$ cat src/rtl/oitf_pkg.sv
// Shared constants and the entry record for the outstanding-instruction-track FIFO.
package oitf_pkg;

  localparam int OITF_DEPTH_DEF = 4;
  localparam int REG_AW         = 5;

  typedef struct packed {
    logic              vld;
    logic              rdwen;
    logic              llbit;
    logic [REG_AW-1:0] rdidx;
  } oitf_entry_t;

endpackage

$ cat src/rtl/oitf_scoreboard_if.sv
// Issue/retire/decode signal bundle between the pipeline (master) and the OITF (slave).
interface oitf_scoreboard_if #(
  parameter int DEPTH  = oitf_pkg::OITF_DEPTH_DEF,
  parameter int REG_AW = oitf_pkg::REG_AW
);
  localparam int PTR_W = $clog2(DEPTH);

  logic              flush;
  logic              alc_vld;
  logic              alc_rdy;
  logic [REG_AW-1:0] alc_rdidx;
  logic              alc_rdwen;
  logic              alc_llbit;
  logic [PTR_W-1:0]  alc_ptr;
  logic              ret_vld;
  logic [PTR_W-1:0]  ret_ptr;
  logic              rs1_en;
  logic              rs2_en;
  logic              rd_en;
  logic [REG_AW-1:0] rs1_idx;
  logic [REG_AW-1:0] rs2_idx;
  logic [REG_AW-1:0] rd_idx;
  logic              llbit_rd;
  logic              rs1_match;
  logic              rs2_match;
  logic              rd_match;
  logic              llbit_match;
  logic              empty;
  logic              full;
  logic [PTR_W:0]    count;

  modport master (
    output flush, alc_vld, alc_rdidx, alc_rdwen, alc_llbit, ret_vld,
           rs1_en, rs2_en, rd_en, rs1_idx, rs2_idx, rd_idx, llbit_rd,
    input  alc_rdy, alc_ptr, ret_ptr, rs1_match, rs2_match, rd_match,
           llbit_match, empty, full, count
  );

  modport slave (
    input  flush, alc_vld, alc_rdidx, alc_rdwen, alc_llbit, ret_vld,
           rs1_en, rs2_en, rd_en, rs1_idx, rs2_idx, rd_idx, llbit_rd,
    output alc_rdy, alc_ptr, ret_ptr, rs1_match, rs2_match, rd_match,
           llbit_match, empty, full, count
  );

endinterface

$ cat src/rtl/oitf_entry.sv
// One OITF slot: valid/destination registers plus its hazard comparators.
module oitf_entry #(
  parameter int REG_AW = oitf_pkg::REG_AW
) (
  input  logic              clk,
  input  logic              rst,
  input  logic              i_flush,
  input  logic              i_set,
  input  logic              i_clr,
  input  logic [REG_AW-1:0] i_rdidx,
  input  logic              i_rdwen,
  input  logic              i_llbit,
  input  logic [REG_AW-1:0] i_rs1_idx,
  input  logic [REG_AW-1:0] i_rs2_idx,
  input  logic [REG_AW-1:0] i_rd_idx,
  output logic              o_rs1_hit,
  output logic              o_rs2_hit,
  output logic              o_rd_hit,
  output logic              o_llbit_hit
);

  logic              r_vld;
  logic              r_rdwen;
  logic              r_llbit;
  logic [REG_AW-1:0] r_rdidx;
  logic              w_gpr_wr;

  // NOTE: sequential state uses non-blocking assignments so every flop samples pre-edge values.
  always_ff @(posedge clk or posedge rst) begin
    if (rst) begin
      r_vld <= 1'b0;
    end else if (i_flush) begin
      r_vld <= 1'b0;
    end else if (i_set) begin
      r_vld <= 1'b1;
    end else if (i_clr) begin
      r_vld <= 1'b0;
    end
  end

  // NOTE: payload fields are qualified by r_vld, so they load only on allocation and carry no reset.
  always_ff @(posedge clk) begin
    if (i_set && !i_flush) begin
      r_rdwen <= i_rdwen;
      r_llbit <= i_llbit;
      r_rdidx <= i_rdidx;
    end
  end

  // $zero is never a real producer, so it cannot create a hazard.
  assign w_gpr_wr    = r_vld & r_rdwen & (r_rdidx != '0);
  assign o_rs1_hit   = w_gpr_wr & (r_rdidx == i_rs1_idx);
  assign o_rs2_hit   = w_gpr_wr & (r_rdidx == i_rs2_idx);
  assign o_rd_hit    = w_gpr_wr & (r_rdidx == i_rd_idx);
  assign o_llbit_hit = r_vld & r_llbit;

endmodule

$ cat src/rtl/oitf_scoreboard.sv
// Outstanding-instruction-track FIFO: in-order alloc/retire with RAW/WAW/LLbit hazard flags for decode.
module oitf_scoreboard #(
  parameter int DEPTH  = oitf_pkg::OITF_DEPTH_DEF,
  parameter int REG_AW = oitf_pkg::REG_AW
) (
  input  logic             clk,
  input  logic             rst,
  oitf_scoreboard_if.slave sb
);

  localparam int             PTR_W   = $clog2(DEPTH);
  localparam logic [PTR_W:0] PTR_ONE = (PTR_W+1)'(1);

  logic [PTR_W:0]   r_alc_ptr;
  logic [PTR_W:0]   r_ret_ptr;
  logic             w_empty;
  logic             w_full;
  logic             w_alc_fire;
  logic             w_ret_fire;
  logic [DEPTH-1:0] w_set;
  logic [DEPTH-1:0] w_clr;
  logic [DEPTH-1:0] w_rs1_hit;
  logic [DEPTH-1:0] w_rs2_hit;
  logic [DEPTH-1:0] w_rd_hit;
  logic [DEPTH-1:0] w_llbit_hit;

  // Pointers carry a wrap bit so full and empty are distinguishable with equal indices.
  assign w_empty = (r_alc_ptr == r_ret_ptr);
  assign w_full  = (r_alc_ptr[PTR_W-1:0] == r_ret_ptr[PTR_W-1:0]) &&
                   (r_alc_ptr[PTR_W] != r_ret_ptr[PTR_W]);

  assign w_alc_fire = sb.alc_vld & ~w_full  & ~sb.flush;
  assign w_ret_fire = sb.ret_vld & ~w_empty & ~sb.flush;

  always_ff @(posedge clk or posedge rst) begin
    if (rst) begin
      r_alc_ptr <= '0;
      r_ret_ptr <= '0;
    end else if (sb.flush) begin
      r_alc_ptr <= '0;
      r_ret_ptr <= '0;
    end else begin
      if (w_alc_fire) r_alc_ptr <= r_alc_ptr + PTR_ONE;
      if (w_ret_fire) r_ret_ptr <= r_ret_ptr + PTR_ONE;
    end
  end

  for (genvar gi = 0; gi < DEPTH; gi++) begin : g_ent
    assign w_set[gi] = w_alc_fire && (r_alc_ptr[PTR_W-1:0] == PTR_W'(gi));
    assign w_clr[gi] = w_ret_fire && (r_ret_ptr[PTR_W-1:0] == PTR_W'(gi));

    oitf_entry #(.REG_AW(REG_AW)) u_entry (
      .clk         (clk),
      .rst         (rst),
      .i_flush     (sb.flush),
      .i_set       (w_set[gi]),
      .i_clr       (w_clr[gi]),
      .i_rdidx     (sb.alc_rdidx),
      .i_rdwen     (sb.alc_rdwen),
      .i_llbit     (sb.alc_llbit),
      .i_rs1_idx   (sb.rs1_idx),
      .i_rs2_idx   (sb.rs2_idx),
      .i_rd_idx    (sb.rd_idx),
      .o_rs1_hit   (w_rs1_hit[gi]),
      .o_rs2_hit   (w_rs2_hit[gi]),
      .o_rd_hit    (w_rd_hit[gi]),
      .o_llbit_hit (w_llbit_hit[gi])
    );
  end

  assign sb.alc_rdy     = ~w_full;
  assign sb.alc_ptr     = r_alc_ptr[PTR_W-1:0];
  assign sb.ret_ptr     = r_ret_ptr[PTR_W-1:0];
  assign sb.empty       = w_empty;
  assign sb.full        = w_full;
  assign sb.count       = r_alc_ptr - r_ret_ptr;
  assign sb.rs1_match   = sb.rs1_en   & (|w_rs1_hit);
  assign sb.rs2_match   = sb.rs2_en   & (|w_rs2_hit);
  assign sb.rd_match    = sb.rd_en    & (|w_rd_hit);
  assign sb.llbit_match = sb.llbit_rd & (|w_llbit_hit);

endmodule

$ cat src/flat_wrapper.sv
// flat-port wrapper written by rule: the top's interface ports become plain ports
module oitf_scoreboard_flat 
#(
  parameter int DEPTH  = oitf_pkg::OITF_DEPTH_DEF,
  parameter int REG_AW = oitf_pkg::REG_AW
)
  (clk, rst, sb_flush, sb_alc_vld, sb_alc_rdidx, sb_alc_rdwen, sb_alc_llbit, sb_ret_vld, sb_rs1_en, sb_rs2_en, sb_rd_en, sb_rs1_idx, sb_rs2_idx, sb_rd_idx, sb_llbit_rd, sb_alc_rdy, sb_alc_ptr, sb_ret_ptr, sb_rs1_match, sb_rs2_match, sb_rd_match, sb_llbit_match, sb_empty, sb_full, sb_count);
  oitf_scoreboard_if #(.DEPTH(DEPTH), .REG_AW(REG_AW)) sb_i ();
  input  logic clk;
  input  logic rst;
  input wire logic [$bits(sb_i.flush)-1:0] sb_flush;
  input wire logic [$bits(sb_i.alc_vld)-1:0] sb_alc_vld;
  input wire logic [$bits(sb_i.alc_rdidx)-1:0] sb_alc_rdidx;
  input wire logic [$bits(sb_i.alc_rdwen)-1:0] sb_alc_rdwen;
  input wire logic [$bits(sb_i.alc_llbit)-1:0] sb_alc_llbit;
  input wire logic [$bits(sb_i.ret_vld)-1:0] sb_ret_vld;
  input wire logic [$bits(sb_i.rs1_en)-1:0] sb_rs1_en;
  input wire logic [$bits(sb_i.rs2_en)-1:0] sb_rs2_en;
  input wire logic [$bits(sb_i.rd_en)-1:0] sb_rd_en;
  input wire logic [$bits(sb_i.rs1_idx)-1:0] sb_rs1_idx;
  input wire logic [$bits(sb_i.rs2_idx)-1:0] sb_rs2_idx;
  input wire logic [$bits(sb_i.rd_idx)-1:0] sb_rd_idx;
  input wire logic [$bits(sb_i.llbit_rd)-1:0] sb_llbit_rd;
  output wire logic [$bits(sb_i.alc_rdy)-1:0] sb_alc_rdy;
  output wire logic [$bits(sb_i.alc_ptr)-1:0] sb_alc_ptr;
  output wire logic [$bits(sb_i.ret_ptr)-1:0] sb_ret_ptr;
  output wire logic [$bits(sb_i.rs1_match)-1:0] sb_rs1_match;
  output wire logic [$bits(sb_i.rs2_match)-1:0] sb_rs2_match;
  output wire logic [$bits(sb_i.rd_match)-1:0] sb_rd_match;
  output wire logic [$bits(sb_i.llbit_match)-1:0] sb_llbit_match;
  output wire logic [$bits(sb_i.empty)-1:0] sb_empty;
  output wire logic [$bits(sb_i.full)-1:0] sb_full;
  output wire logic [$bits(sb_i.count)-1:0] sb_count;
  assign sb_i.flush = sb_flush;
  assign sb_i.alc_vld = sb_alc_vld;
  assign sb_i.alc_rdidx = sb_alc_rdidx;
  assign sb_i.alc_rdwen = sb_alc_rdwen;
  assign sb_i.alc_llbit = sb_alc_llbit;
  assign sb_i.ret_vld = sb_ret_vld;
  assign sb_i.rs1_en = sb_rs1_en;
  assign sb_i.rs2_en = sb_rs2_en;
  assign sb_i.rd_en = sb_rd_en;
  assign sb_i.rs1_idx = sb_rs1_idx;
  assign sb_i.rs2_idx = sb_rs2_idx;
  assign sb_i.rd_idx = sb_rd_idx;
  assign sb_i.llbit_rd = sb_llbit_rd;
  assign sb_alc_rdy = sb_i.alc_rdy;
  assign sb_alc_ptr = sb_i.alc_ptr;
  assign sb_ret_ptr = sb_i.ret_ptr;
  assign sb_rs1_match = sb_i.rs1_match;
  assign sb_rs2_match = sb_i.rs2_match;
  assign sb_rd_match = sb_i.rd_match;
  assign sb_llbit_match = sb_i.llbit_match;
  assign sb_empty = sb_i.empty;
  assign sb_full = sb_i.full;
  assign sb_count = sb_i.count;
  oitf_scoreboard #(.DEPTH(DEPTH), .REG_AW(REG_AW)) u_core (.clk(clk), .rst(rst), .sb(sb_i));
endmodule
$ cat config.mk
export PLATFORM = ihp-sg13g2
export DESIGN_NAME = oitf_scoreboard_flat
export DESIGN_NICKNAME = d
export VERILOG_FILES = /design/src/rtl/oitf_pkg.sv /design/src/rtl/oitf_scoreboard_if.sv /design/src/rtl/oitf_entry.sv /design/src/rtl/oitf_scoreboard.sv /design/src/flat_wrapper.sv
export SDC_FILE = /design/constraint.sdc
export NUM_CORES = 1
export LEC_CHECK = 0
export BUFFER_PORTS_ARGS = -buffer_cell sg13g2_buf_2
export CAP_MARGIN = 0
export CORE_MARGIN = 20
export CORE_UTILIZATION = 50
export CTS_BUF_LIST = sg13g2_buf_8
export DETAILED_ROUTE_END_ITERATION = 10
export GPL_TIMING_DRIVEN = 0
export PLACE_DENSITY = 0.82
export SLEW_MARGIN = 20
export SYNTH_ARGS = -nofsm -noshare
export SYNTH_HDL_FRONTEND = slang
export SYNTH_SLANG_ARGS = --single-unit
$ cat constraint.sdc
create_clock -name clk -period 1.35 [get_ports clk]
set_input_delay 0.135 -clock clk [delete_from_list [all_inputs] [get_ports clk]]
set_output_delay 0.135 -clock clk [all_outputs]
set_load 0.05 [all_outputs]
# Yosys cells after proc, flatten, opt, wreduce, memory -nomap -nowiden

Index checks and enable logic that the tools add are counted.

Bits in registers: 38
Bits of input ports: 31
Output and inout bits: 14
Word-level logic and storage cells: 123

Add/sub/neg operators: 3
Eq/ne operators: 21
Multiplexer cells: 16
Bitwise logic cells: 35
Reduce and logical (&&, ||, !) cells: 30

Operators with widths:

| operator            | count |
|---|---|
| $eq 5x5->1          | 12 |
| $and 1x1->1         | 32 |
| $reduce_bool 5->1   | 4 |
| $reduce_or 4->1     | 4 |
| $logic_and 1x1->1   | 13 |
| $mux 1              | 12 |
| $mux 3              | 4 |
| $reduce_bool 3->1   | 4 |
| $eq 2x2->1 const B  | 4 |
| $add 3x1->3 const B | 2 |
| $eq 2x1->1 const B  | 2 |
| $logic_not 2->1     | 2 |
| $reduce_bool 2->1   | 2 |
| $eq 3x3->1          | 1 |
| $not 1->1           | 3 |
| $sub 3x3->3         | 1 |
| $eq 2x2->1          | 1 |
| $logic_not 1->1     | 1 |
| $ne 1x1->1          | 1 |

# Logic depth before layout (Yosys ltp)

Gate-level depths: netlist of the first run.

Depth after elaboration: 8
Depth in mapped cells: 7
Gate-level depth less buffers: 5

# By module

From an unflattened synthesis of the first run, not the netlist that was laid out.

Cells, all modules: 274
Area, all modules: 4690.2 um^2

By module, submodules not included:

| module          | times used | cells each | area an instance (um^2) |
|---|---|---|---|
| oitf_entry      | 4          | 47         | 892.7 |
| oitf_scoreboard | 1          | 86         | 1119.5 |

# Least setup slack after synthesis of the first run

OpenSTA, ideal clock, no wires.

Path kind: flip-flop to flip-flop
Start point: reg u_core.r_ret_ptr[0]
End point: reg u_core.g_ent[3].u_entry.r_rdidx[1]
Arrival time: 1745 ps
Required time: 1228 ps
Path slack: -517 ps
Cell stages (with the launch flop): 7
Clock period less this slack: 1867 ps
Path through: dfrbpq_1 > xor2_1 > nor3_2 > inv_2 > nand2b_1 > buf_2 > mux2_1

Longest elaborated chain between the ends: 7

RTL lines:

| item                     | RTL line              | RTL |
|---|---|---|
| from (decl)              | oitf_scoreboard.sv:15 | `logic [PTR_W:0] r_ret_ptr;` |
| from (signal assigned)   | oitf_scoreboard.sv:44 | `if (w_ret_fire) r_ret_ptr <= r_ret_ptr + PTR_ONE;` |
| $eq 2x2->1               | oitf_scoreboard.sv:29 | `assign w_full = (r_alc_ptr[PTR_W-1:0] == r_ret_ptr[PTR_W-1:0]) &&` |
| $logic_and 1x1->1        | oitf_scoreboard.sv:29 |  |
| net sb_full              | flat_wrapper.sv:32    | `output wire logic [$bits(sb_i.full)-1:0] sb_full;` |
| $not 1->1                | --                    |  |
| net sb_alc_rdy           | flat_wrapper.sv:24    | `output wire logic [$bits(sb_i.alc_rdy)-1:0] sb_alc_rdy;` |
| $and 1x1->1 (2 in a row) | oitf_scoreboard.sv:32 | `assign w_alc_fire = sb.alc_vld & ~w_full & ~sb.flush;` |
| $logic_and 1x1->1        | oitf_scoreboard.sv:49 | `assign w_set[gi] = w_alc_fire && (r_alc_ptr[PTR_W-1:0] == PTR_W'(gi));` |
| $logic_and 1x1->1        | oitf_entry.sv:43      | `if (i_set && !i_flush) begin` |
| to (signal assigned)     | oitf_entry.sv:46      | `r_rdidx <= i_rdidx;` |
| to (decl)                | oitf_entry.sv:25      | `logic [REG_AW-1:0] r_rdidx;` |

The timed path passes the listed nets, and every way through them passes these cells.
A chain may end at the register's enable or synchronous reset.

# Worst setup path in the final report of the first run

Start point: reg u_core.r_alc_ptr[0]
End point: reg u_core.g_ent[2].u_entry.r_rdidx[0]

Longest elaborated chain between the ends: 7

RTL lines:

| item                     | RTL line              | RTL |
|---|---|---|
| from (decl)              | oitf_scoreboard.sv:14 | `logic [PTR_W:0] r_alc_ptr;` |
| from (signal assigned)   | oitf_scoreboard.sv:43 | `if (w_alc_fire) r_alc_ptr <= r_alc_ptr + PTR_ONE;` |
| $eq 2x2->1               | oitf_scoreboard.sv:29 |  |
| $logic_and 1x1->1        | oitf_scoreboard.sv:29 |  |
| $not 1->1                | oitf_scoreboard.sv:32 |  |
| $and 1x1->1 (2 in a row) | oitf_scoreboard.sv:32 |  |
| $logic_and 1x1->1 (*)    | oitf_scoreboard.sv:49 |  |
| $logic_and 1x1->1 (*)    | oitf_entry.sv:43      |  |
| to (signal assigned)     | oitf_entry.sv:46      |  |
| to (decl)                | oitf_entry.sv:25      |  |

Every way passes the cells marked *; elsewhere a longest branch is shown, timed or not.

==> impl_metrics.yaml, run 1 <==
drt:
  firstDrtPassIters: 4
  wl_mm: 9.16
  post_drt_wl_per_cell_um: 26.6
  antenna_left: 0
  vias: 2031
  route.detailed.drc: 0
  vias_per_cell: 5.89
  first_iter_violations: 95
clock_network:
  htreeDepth: 3
  clock_sinks: 38
  cts_tree: "built"
  clk_latency_ns: 0.17
  clkTransAtPathRegs_ns: 0.03
  numCtsBuffers: 9
  clockBufferDepth: 2
  hold_buffers: 0
  ctsRootBufferMaster: "buf_8"
worst_setup_path:
  worstSetupStartpointType: "flop"
  setup.worst_path.class: "flop to flop"
  reg2reg_depth: 8
  cp.arrival_ns: 1.35
  end_kind: "flop"
  cp_max_fo: 8
  critPathRequiredTime_ns: 1.40
global_route:
  grt_pass1_wl_mm: 14.1
  grt_usage_pct: 7.18
  grt_pass1_vias: 2150
  grt_max_degree: 9
  antenna_found_initial: 0
  grt_overflow: 0
floorplanning:
  start_util_pct: 52.5
  die_y_um: 135
  dieArea_sq_um: 18100
  design.portCount: 45
  fp-row-count: 24
  nWellTaps: 0
  core_area_sq_um: 8530
  die_w_um: 135
outcome:
  status: "finished clean"
placed_design:
  dp.cells: 325
  place_area_sq_um: 5140
  io_buffers: 43
  place.gp.congestion: 0.519
  dpl.hpwl_mm: 6.97
sta:
  period_needed_ns: 1.30
  drv_slew: 0
  fin_crit_sh_pct: 96.1
  finalHoldViolCount: 0
  skew_ns: 0.00146
  worst_slew_pin_slew_ns: 0.244
  slew_headroom_pct: 90.3
  fmax_ghz: 0.770
  drv_fanout: 0
  finalSetupViolCount: 0
synthesis:
  synth-seq-area-share_pct: 41.5
  syn_area_sq_um: 4480
  synth.most_common_cell: "xor2_1"
  synth.avg_cell_area_sq_um: 18.0
  yosys.cell_types.count: 30
  yosysWarnings: 1
  synthTopCellsByCount: "xor2_1, dfrbpq_1, mux2_1"
  synth_top_area_cell: "dfrbpq_1"
  ys_ff_latch: 38
  syn_inst: 249
  synth_top_cell_area_share_pct: 41.5
  synthFlopType: "dfrbpq_1"
  synth_area_leaders: "dfrbpq_1, xor2_1, mux2_1, xnor2_1, nand4_1"
final_layout:
  drive_above_1_share_pct: 23.5
  syn2layout_area_growth_pct: 23.9
  multi_input_area_sq_um: 2490
  seq_area_sq_um: 1870
  fin_cells: 345
  fin_nets: 376
  nFillCells: 427
  antennaDiodeCount: 0
  final_area_sq_um: 5550
hold_path:
  min_path_type: "primary input to flop"
  min_path_cells: 4
pwr:
  powerDensity_nw_per_um2: 711
  p_leak_nw: 225
  max-vdd-ir-drop_mv: 8.64
job:
  cap_violations: 0
[power breakdown]
part           internal, W  switching, W
Clock             0.000493      0.000293
Sequential         0.00187      0.000253
Combinational     0.000531      0.000511
[through the flow]
step	setup TNS (ns)	power [W]	hold slack (ns)	worst slack, ns	utilization (%)
2_1_floorplan	-13.94	0.00277	0.264	-0.415	-
3_5_place_dp	-7.74	0.00309	0.310	-0.358	60.2
4_1_cts	0	0.00392	0.173	0.0124	64.1
6_report	0	0.00395	0.180	0.0520	65.1
3_3_place_gp	-2.07	0.00305	0.310	-0.159	59.7
5_1_grt	-0.0302	0.00411	0.170	-0.00976	65.1
[sequential cells by signal (all words and copies together), names as in the netlist]
register                      flops
u_core.g_ent.u_entry.r_llbit      4
u_core.g_ent.u_entry.r_rdidx     20
u_core.g_ent.u_entry.r_rdwen      4
u_core.g_ent.u_entry.r_vld        4
u_core.r_alc_ptr                  3
u_core.r_ret_ptr                  3
[repair_timing]
action                                  in CTS  in global routing
setup buffers                                8                  1
pin swaps                                    6                  4
gates resized for setup                      4                 13
endpoints found under the setup margin      35                 31
hold endpoints to repair                     0                  0
[critical path: stages, from the launching register on]
cell and delay, ns:
dfrbpq_1 0.19, buf_8 0.08, buf_4 0.10, xor2_1 0.16, nor3_2 0.09, buf_8 0.10, nor4_2 0.15, buf_8 0.14
mux2_1 0.16
[cell families after synthesis]
kind of cell,count (synthesis),synth area share [%]
simple gates,74,16.9
flops,38,41.5
xor+xnor,67,21.7
buf+inv,20,3.56
mux,30,12.1
other cells,1,0.162
compound gates,19,4.00
[per-layer routing]
layer | track usage [%] | wire (um) | up-vias
Metal3 | 11.2 | 4080 | 62
Metal1 | - | - | 1075
Metal5 | 0 | 16 | -
Metal2 | 18.3 | 4770 | 892
Metal4 | 0.159 | 303 | 2
[layout by cell type, fill, tap and decap left out, drive strengths merged]
cell / instances
nand2b: 4
and4: 1
mux2: 30
nor4: 18
buf: 77
a21oi: 11
a22oi: 2
xnor2: 16
tiehi: 28
nand2: 11
xor2: 51
nor3: 3
or4: 1
a21o: 1
o21ai: 5
nor2: 5
or3: 2
or2: 2
nor2b: 7
and2: 1
nand4: 16
dfrbpq: 38
inv: 12
nand3: 3
[cell type report]
cell class              count  share of cell area, %
clock buffers               9                   3.82
tie cells                  28                   3.66
repair buffers             58                   10.6
multi-input cells         190                   44.9
inverters                  10                   1.08
plain buffers              10                   2.12
clock inverters             2                  0.196
flip-flops and latches     38                   33.6
[final timing paths]
check / slack (ns) / to / from
hold reg to reg: 0.32 / u_core.g_ent[3].u_entry.r_rdwen$_DFFE_PP_ / u_core.g_ent[3].u_entry.r_rdwen$_DFFE_PP_
min in group asynchronous: 0.23 / u_core.r_ret_ptr[1]$_DFFE_PP0P_ / rst
max in group asynchronous: 0.80 / u_core.g_ent[2].u_entry.r_vld$_DFFE_PP0P_ / rst
hold / removal: 0.18 / u_core.g_ent[1].u_entry.r_vld$_DFFE_PP0P_ / sb_flush
setup / recovery: 0.05 / u_core.g_ent[2].u_entry.r_rdidx[0]$_DFFE_PP_ / u_core.r_alc_ptr[0]$_DFFE_PP0P_
setup reg to reg: 0.05 / u_core.g_ent[2].u_entry.r_rdidx[0]$_DFFE_PP_ / u_core.r_alc_ptr[0]$_DFFE_PP0P_
No activity file was read; power rests on OpenSTA's default activity.
==> run 2: changes to the inputs <==
--- a/config.mk
+++ b/config.mk
@@ -12,8 +12,9 @@
 export CTS_BUF_LIST = sg13g2_buf_8
 export DETAILED_ROUTE_END_ITERATION = 10
 export GPL_TIMING_DRIVEN = 0
-export PLACE_DENSITY = 0.82
+export PLACE_DENSITY = 0.81
 export SLEW_MARGIN = 20
 export SYNTH_ARGS = -nofsm -noshare
 export SYNTH_HDL_FRONTEND = slang
+export SYNTH_HIERARCHICAL = 1
 export SYNTH_SLANG_ARGS = --single-unit
==> run 2 against run 1 <==
The run now ends with setup timing unresolved. Worst setup slack worse by 0.072 ns. Design area is 12% higher. Power is 4.0% higher. Count of clock-buffer cells in the layout stayed put. Sequential cell count stayed put. Core utilization is 5.7 points higher. Clock skew is 0.0014 ns higher. Critical path type is now flop to primary output. Largest cell class unchanged.
==> impl_metrics.yaml, run 2 <==
outcome:
  status: "finished, violations left"
  violations: "setup timing"
placed_design:
  dpl.hpwl_mm: 7.12
  io_buffers: 44
  post-place-ws_ns: -0.360
  place_area_sq_um: 5310
  place.gp.congestion: 0.517
final_layout:
  final_cell_mix: "buf_2, xnor2_1, buf_1, tiehi, xor2_1"
  regMostFlops: "u_core/g_ent.u_entry/r_rdidx"
  final_area_sq_um: 6200
  largest_reg_flops: 20
  fin_nets: 424
  antennaDiodeCount: 0
  final_common_cell: "buf_2"
  syn2layout_area_growth_pct: 32.1
  drive_above_1_share_pct: 30.4
sta:
  setup_tns_ns: -0.0348
  drv_fanout: 0
  finalSetupViolCount: 3
  finalHoldViolCount: 0
  fmax_ghz: 0.730
  period_needed_ns: 1.37
  worst_slew_pin_slew_ns: 0.231
  skew_ns: 0.00283
  fin_crit_sh_pct: 101
  drv_slew: 0
  slew_headroom_pct: 90.8
  rsz0062_at_grt: "true"
  fin_ws_ns: -0.0197
clock_network:
  clk_latency_ns: 0.17
  cts_tree: "built"
  htreeDepth: 3
  numCtsBuffers: 9
  clock_sinks: 38
  clkTransAtPathRegs_ns: 0.03
  clockBufferDepth: 2
  ctsRootBufferMaster: "buf_8"
global_route:
  grt_max_degree: 9
  antenna_found_initial: 0
  grt.metal2_usage_pct: 19.5
  metal4_usage_pct: 0
  grt_overflow: 0
  grt_util_metal3_pct: 10.4
  gr-max-usage-layer: "Metal2"
  grt_usage_pct: 7.19
  grt_pass1_wl_mm: 15.3
  grt_pass1_vias: 2262
worst_setup_path:
  rr_endpoint: "u_core/g_ent[0].u_entry/r_rdidx[4]$_DFFE_PP_"
  cp.arrival_ns: 1.23
  startpoint: "u_core/g_ent[0].u_entry/r_rdidx[4]$_DFFE_PP_"
  worstSetupStartpointType: "flop"
  reg2reg_depth: 8
  timing.reg2reg.setup_slack_ns: 0.05
  setup.worst_path.class: "flop to primary output"
  end_kind: "primary output"
  critPathRequiredTime_ns: 1.22
  r2r_start: "u_core/r_alc_ptr[0]$_DFFE_PP0P_"
  cp_max_fo: 5
  crit_end: "sb_rs1_match"
drt:
  wl_mm: 10.3
  antenna_left: 0
  post_drt_wl_per_cell_um: 26.0
  route.detailed.drc: 0
  vias: 2307
  vias_per_cell: 5.80
  first_iter_violations: 219
  firstDrtPassIters: 4
floorplanning:
  fp-row-count: 24
  die_w_um: 137
  design.portCount: 45
  start_util_pct: 53.6
  nWellTaps: 0
  die_y_um: 137
  core_area_sq_um: 8750
  dieArea_sq_um: 18700
synthesis:
  synth_top_area_cell: "dfrbpq_1"
  synthFlopType: "dfrbpq_1"
  ys_ff_latch: 38
  synth_area_leaders: "dfrbpq_1, xnor2_1, mux2_1, xor2_1, nor4_1"
  synth_top_cell_area_share_pct: 39.7
  syn_inst: 274
  synth-seq-area-share_pct: 39.7
  synth.avg_cell_area_sq_um: 17.1
  yosysWarnings: 8
  yosys.cell_types.count: 31
  synthTopCellsByCount: "xnor2_1, dfrbpq_1, xor2_1"
  synth.most_common_cell: "xnor2_1"
  syn_area_sq_um: 4690
hold_path:
  min_path_type: "primary input to flop"
job:
  cap_violations: 0
pwr:
  p_clk_share_pct: 20.1
  seq_power_share_pct: 50.0
  total_power_w: 0.00410
  max-vdd-ir-drop_mv: 7.41
  switching_power_w: 0.00114
  powerDensity_nw_per_um2: 662
  p_int_w: 0.00296
  p_sw_share_pct: 27.8
  p_leak_nw: 212
  combPwrFrac_pct: 29.9
==> run 2: cell types whose count changed in the layout (fill, tap and decap cells not counted), moves of 15 or more <==
cell,change
xnor2_1,+24
xor2_1,-25
dfrbpq_1,-18
buf_1,+28
nand4_1,-15
dfrbpq_2,+18
==> run 2: area by class of cell <==
type | instances | area, sq um
multi-input combinational | 204 | 2730
fill | 370 | 2560
sequential | 38 | 1900
timing repair buffer | 86 | 840
clock buffer | 9 | 212
tie | 28 | 203
buffer | 11 | 178
inverter | 15 | 92.5
clock inverter | 7 | 38.1
==> run 2: worst min-delay path by stage <==
stage	startpoint	to	slack [ns]	cells past startpoint
3_3_place_gp	u_core/g_ent[0].u_entry/r_rdwen$_DFFE_PP_	u_core/g_ent[0].u_entry/r_rdwen$_DFFE_PP_	0.31	1
5_1_grt	sb_flush	u_core/g_ent[3].u_entry/r_vld$_DFFE_PP0P_	0.08	2
6_report	sb_flush	u_core/g_ent[3].u_entry/r_vld$_DFFE_PP0P_	0.09	2
3_5_place_dp	sb_flush	u_core/g_ent[3].u_entry/r_vld$_DFFE_PP0P_	0.26	2
4_1_cts	sb_flush	u_core/g_ent[3].u_entry/r_vld$_DFFE_PP0P_	0.08	2
2_1_floorplan	sb_flush	u_core/g_ent[0].u_entry/r_vld$_DFFE_PP0P_	0.19	1
==> run 2: what timing repair did <==
| item | 4_1_cts | 5_1_grt |
|---|---|---|
| setup endpoints to repair | 35 | 39 |
| gates resized for setup | 48 | 22 |
| hold buffers | 0 | 0 |
| pin swaps | 14 | 16 |
| setup buffers | 18 | 20 |
==> run 2: power by group through the flow <==
stage | registers, W | clock network, W | logic, W
2_1_floorplan | 0.00198 | 0 | 0.000820
3_3_place_gp | 0.00204 | 0 | 0.00101
3_5_place_dp | 0.00204 | 0 | 0.00105
4_1_cts | 0.00205 | 0.000834 | 0.00113
5_1_grt | 0.00207 | 0.000885 | 0.00131
6_report | 0.00205 | 0.000825 | 0.00123
==> run 2: kinds of logic after synthesis <==
family | after synthesis | share of synthesized area (%)
and+or+nand+nor | 86 | 17.8
xor gates and xnor gates | 66 | 20.4
DFF | 38 | 39.7
muxes | 29 | 11.4
buffers and inverters | 28 | 5.45
AOI/OAI and AO/OA | 23 | 4.68
other | 4 | 0.619
==> run 2: routing by layer <==
layer	vias to the layer above	wire length [um]
Metal1	1170	-
Metal2	1047	5930
Metal3	90	4020
Metal4	0	382
Metal5	-	0
==> run 2: worst max-delay path: stages (launching register included) <==
cell and delay [ns]:
dfrbpq_2 0.22, or4_1 0.23, o21ai_1 0.12, buf_1 0.12, nor4_1 0.06, nor4_2 0.16, nor2b_2 0.07, buf_8 0.09
==> run 2: per-stage QoR <==
| step | cells | util, % | hold WS, ns |
|---|---|---|---|
| floorplan | 298 | - | 0.191 |
| global placement | 342 | 60.2 | 0.307 |
| detailed placement | 347 | 60.6 | 0.263 |
| CTS | 381 | 68.0 | 0.0820 |
| global route | 398 | 70.8 | 0.0772 |
| finish | 398 | 70.8 | 0.0867 |
==> run 3: changes to the inputs <==
==> constraint.sdc (replaced) <==
create_clock -name clk -period 1.35 [get_ports clk]
set_input_delay 0.135 -clock clk [delete_from_list [all_inputs] [get_ports clk]]
set_output_delay 0.135 -clock clk [all_outputs]
set_load 0.1 [all_outputs]
==> run 3 against run 2 <==
The run still ends with setup timing unresolved. Count of clock-buffer cells in the layout is the same. Die area stayed put. Clock power about the same. Critical path depth stayed put. Sequential share of layout area shrank 0.48 points. Fmax shrank 2.4%. Largest cell class unchanged. Largest power group unchanged.
==> impl_metrics.yaml, run 3 (synthesis gave the netlist of run 2 again) <==
final_layout:
  fin_nets: 427
  antennaDiodeCount: 0
  final_cell_mix: "buf_2, xnor2_1, buf_1, tiehi, xor2_1"
  regMostFlops: "u_core/g_ent.u_entry/r_rdidx"
  syn2layout_area_growth_pct: 33.7
  final_common_cell: "buf_2"
  largest_reg_flops: 20
  drive_above_1_share_pct: 30.9
  final_area_sq_um: 6270
hold_path:
  min_path_type: "primary input to flop"
worst_setup_path:
  worst-path-stages: 7
  critPathBufInv: 2
  end_kind: "primary output"
  timing.reg2reg.setup_slack_ns: 0.02
  reg2reg_depth: 8
  critPathSlowestCell: "nor4_1"
  r2r_start: "u_core/r_alc_ptr[0]$_DFFE_PP0P_"
  cp.arrival_ns: 1.27
  cp_max_fo: 5
  rr_endpoint: "u_core/g_ent[1].u_entry/r_rdidx[4]$_DFFE_PP_"
  cp_top_family: "simple AND/OR/NAND/NOR gates"
  worstSetupStartpointType: "flop"
  setup.worst_path.class: "flop to primary output"
  crit_chain: "buf_2 -> xnor2_1 -> nand3_1 -> nor4_1 -> nor4_2 -> nor2b_2 -> buf_8"
  max_stage_delay_ns: 0.29
  crit_end: "sb_rs2_match"
  startpoint: "u_core/g_ent[3].u_entry/r_rdidx[3]$_DFFE_PP_"
  critPathRequiredTime_ns: 1.22
clock_network:
  cts_tree: "built"
  clk_latency_ns: 0.17
  clockBufferDepth: 2
  ctsRootBufferMaster: "buf_8"
  htreeDepth: 3
  numCtsBuffers: 9
  clkTransAtPathRegs_ns: 0.03
  clock_sinks: 38
  hold_buffers: 0
sta:
  finalSetupViolCount: 1
  slew_headroom_pct: 88.9
  drv_fanout: 0
  setup_tns_ns: -0.0539
  finalHoldViolCount: 0
  drv_slew: 0
  skew_ns: 0.00525
  fin_ws_ns: -0.0539
  fmax_ghz: 0.712
  period_needed_ns: 1.40
  rsz0062_at_grt: "true"
  worst_slew_pin_slew_ns: 0.279
  fin_crit_sh_pct: 104
global_route:
  grt_max_degree: 9
  grt_overflow: 0
  grt_usage_pct: 7.13
  antenna_found_initial: 0
  grt_pass1_vias: 2176
  grt_pass1_wl_mm: 15.0
drt:
  post_drt_wl_per_cell_um: 26.5
  vias_per_cell: 5.88
  wl_mm: 10.6
  firstDrtPassIters: 4
  first_iter_violations: 146
  antenna_left: 0
  vias: 2358
  route.detailed.drc: 0
placed_design:
  dpl.hpwl_mm: 7.18
  post-place-ws_ns: -0.330
  place.gp.congestion: 0.518
  place_area_sq_um: 5320
  io_buffers: 44
floorplanning:
  start_util_pct: 53.6
  design.portCount: 45
  core_area_sq_um: 8750
  dieArea_sq_um: 18700
  fp-row-count: 24
  nWellTaps: 0
  die_w_um: 137
  die_y_um: 137
pwr:
  p_leak_nw: 208
  max-vdd-ir-drop_mv: 6.87
  powerDensity_nw_per_um2: 694
outcome:
  violations: "setup timing"
  status: "finished, violations left"
job:
  cap_violations: 0
## run 3: cell count changes in the layout (fill, tap and decap cells not counted), sizes merged
cell / before / now
buf: 106 / 109
## run 3: worst register-to-register path, stage by stage (launching register included)
cell	delay [ns]
dfrbpq_2	0.20
buf_16	0.09
xnor2_1	0.11
and3_1	0.11
buf_8	0.09
nor4_2	0.18
nor2b_2	0.16
buf_8	0.10
mux2_2	0.18
## run 3: worst min-delay path by stage
stage	from	end	slack, ns	cells after the start
3_3_place_gp	u_core/g_ent[2].u_entry/r_rdwen$_DFFE_PP_	u_core/g_ent[2].u_entry/r_rdwen$_DFFE_PP_	0.31	1
4_1_cts	sb_flush	u_core/g_ent[2].u_entry/r_vld$_DFFE_PP0P_	0.09	2
2_1_floorplan	sb_flush	u_core/g_ent[0].u_entry/r_vld$_DFFE_PP0P_	0.19	1
6_report	sb_flush	u_core/g_ent[2].u_entry/r_vld$_DFFE_PP0P_	0.09	2
3_5_place_dp	sb_flush	u_core/g_ent[2].u_entry/r_vld$_DFFE_PP0P_	0.27	2
5_1_grt	sb_flush	u_core/g_ent[2].u_entry/r_vld$_DFFE_PP0P_	0.08	2
## run 3: where the power goes
part	total [W]	switching [W]	internal (W)
Clock	0.000828	0.000323	0.000505
Combinational	0.00150	0.000834	0.000661
Sequential	0.00203	0.000183	0.00185
## run 3: layout make-up
| class | instances | area, sq um |
|---|---|---|
| plain buffers | 11 | 178 |
| clock buffers | 9 | 212 |
| clock inverters | 7 | 38.1 |
| fillers | 365 | 2480 |
| inverters | 15 | 92.5 |
| multi-input cells | 204 | 2740 |
| flip-flops and latches | 38 | 1890 |
| tie cells | 28 | 203 |
| repair buffers | 89 | 911 |
## run 3: through the flow
step / util [%] / std cells / power [W] / hold slack, ns
global route: 71.6 / 401 / 0.00451 / 0.0768
floorplan: - / 298 / 0.00298 / 0.191
detailed placement: 60.7 / 347 / 0.00328 / 0.269
global placement: 60.3 / 342 / 0.00323 / 0.307
finish: 71.6 / 401 / 0.00435 / 0.0914
CTS: 68.5 / 379 / 0.00422 / 0.0852
## run 3: timing repair
| item | 4_1_cts | 5_1_grt |
|---|---|---|
| pin swaps | 11 | 17 |
| setup buffers | 16 | 25 |
| gates resized for setup | 49 | 18 |
| setup endpoints to repair | 38 | 41 |
## run 3: per-layer routing
layer | vias up | global-route usage [%] | routed length [um] | part of all wire (%)
Metal5 | - | 0 | 0 | 0
Metal4 | 0 | 0.221 | 556 | 5.2
Metal1 | 1177 | - | - | -
Metal3 | 78 | 9.91 | 4110 | 39
Metal2 | 1103 | 19.7 | 5980 | 56
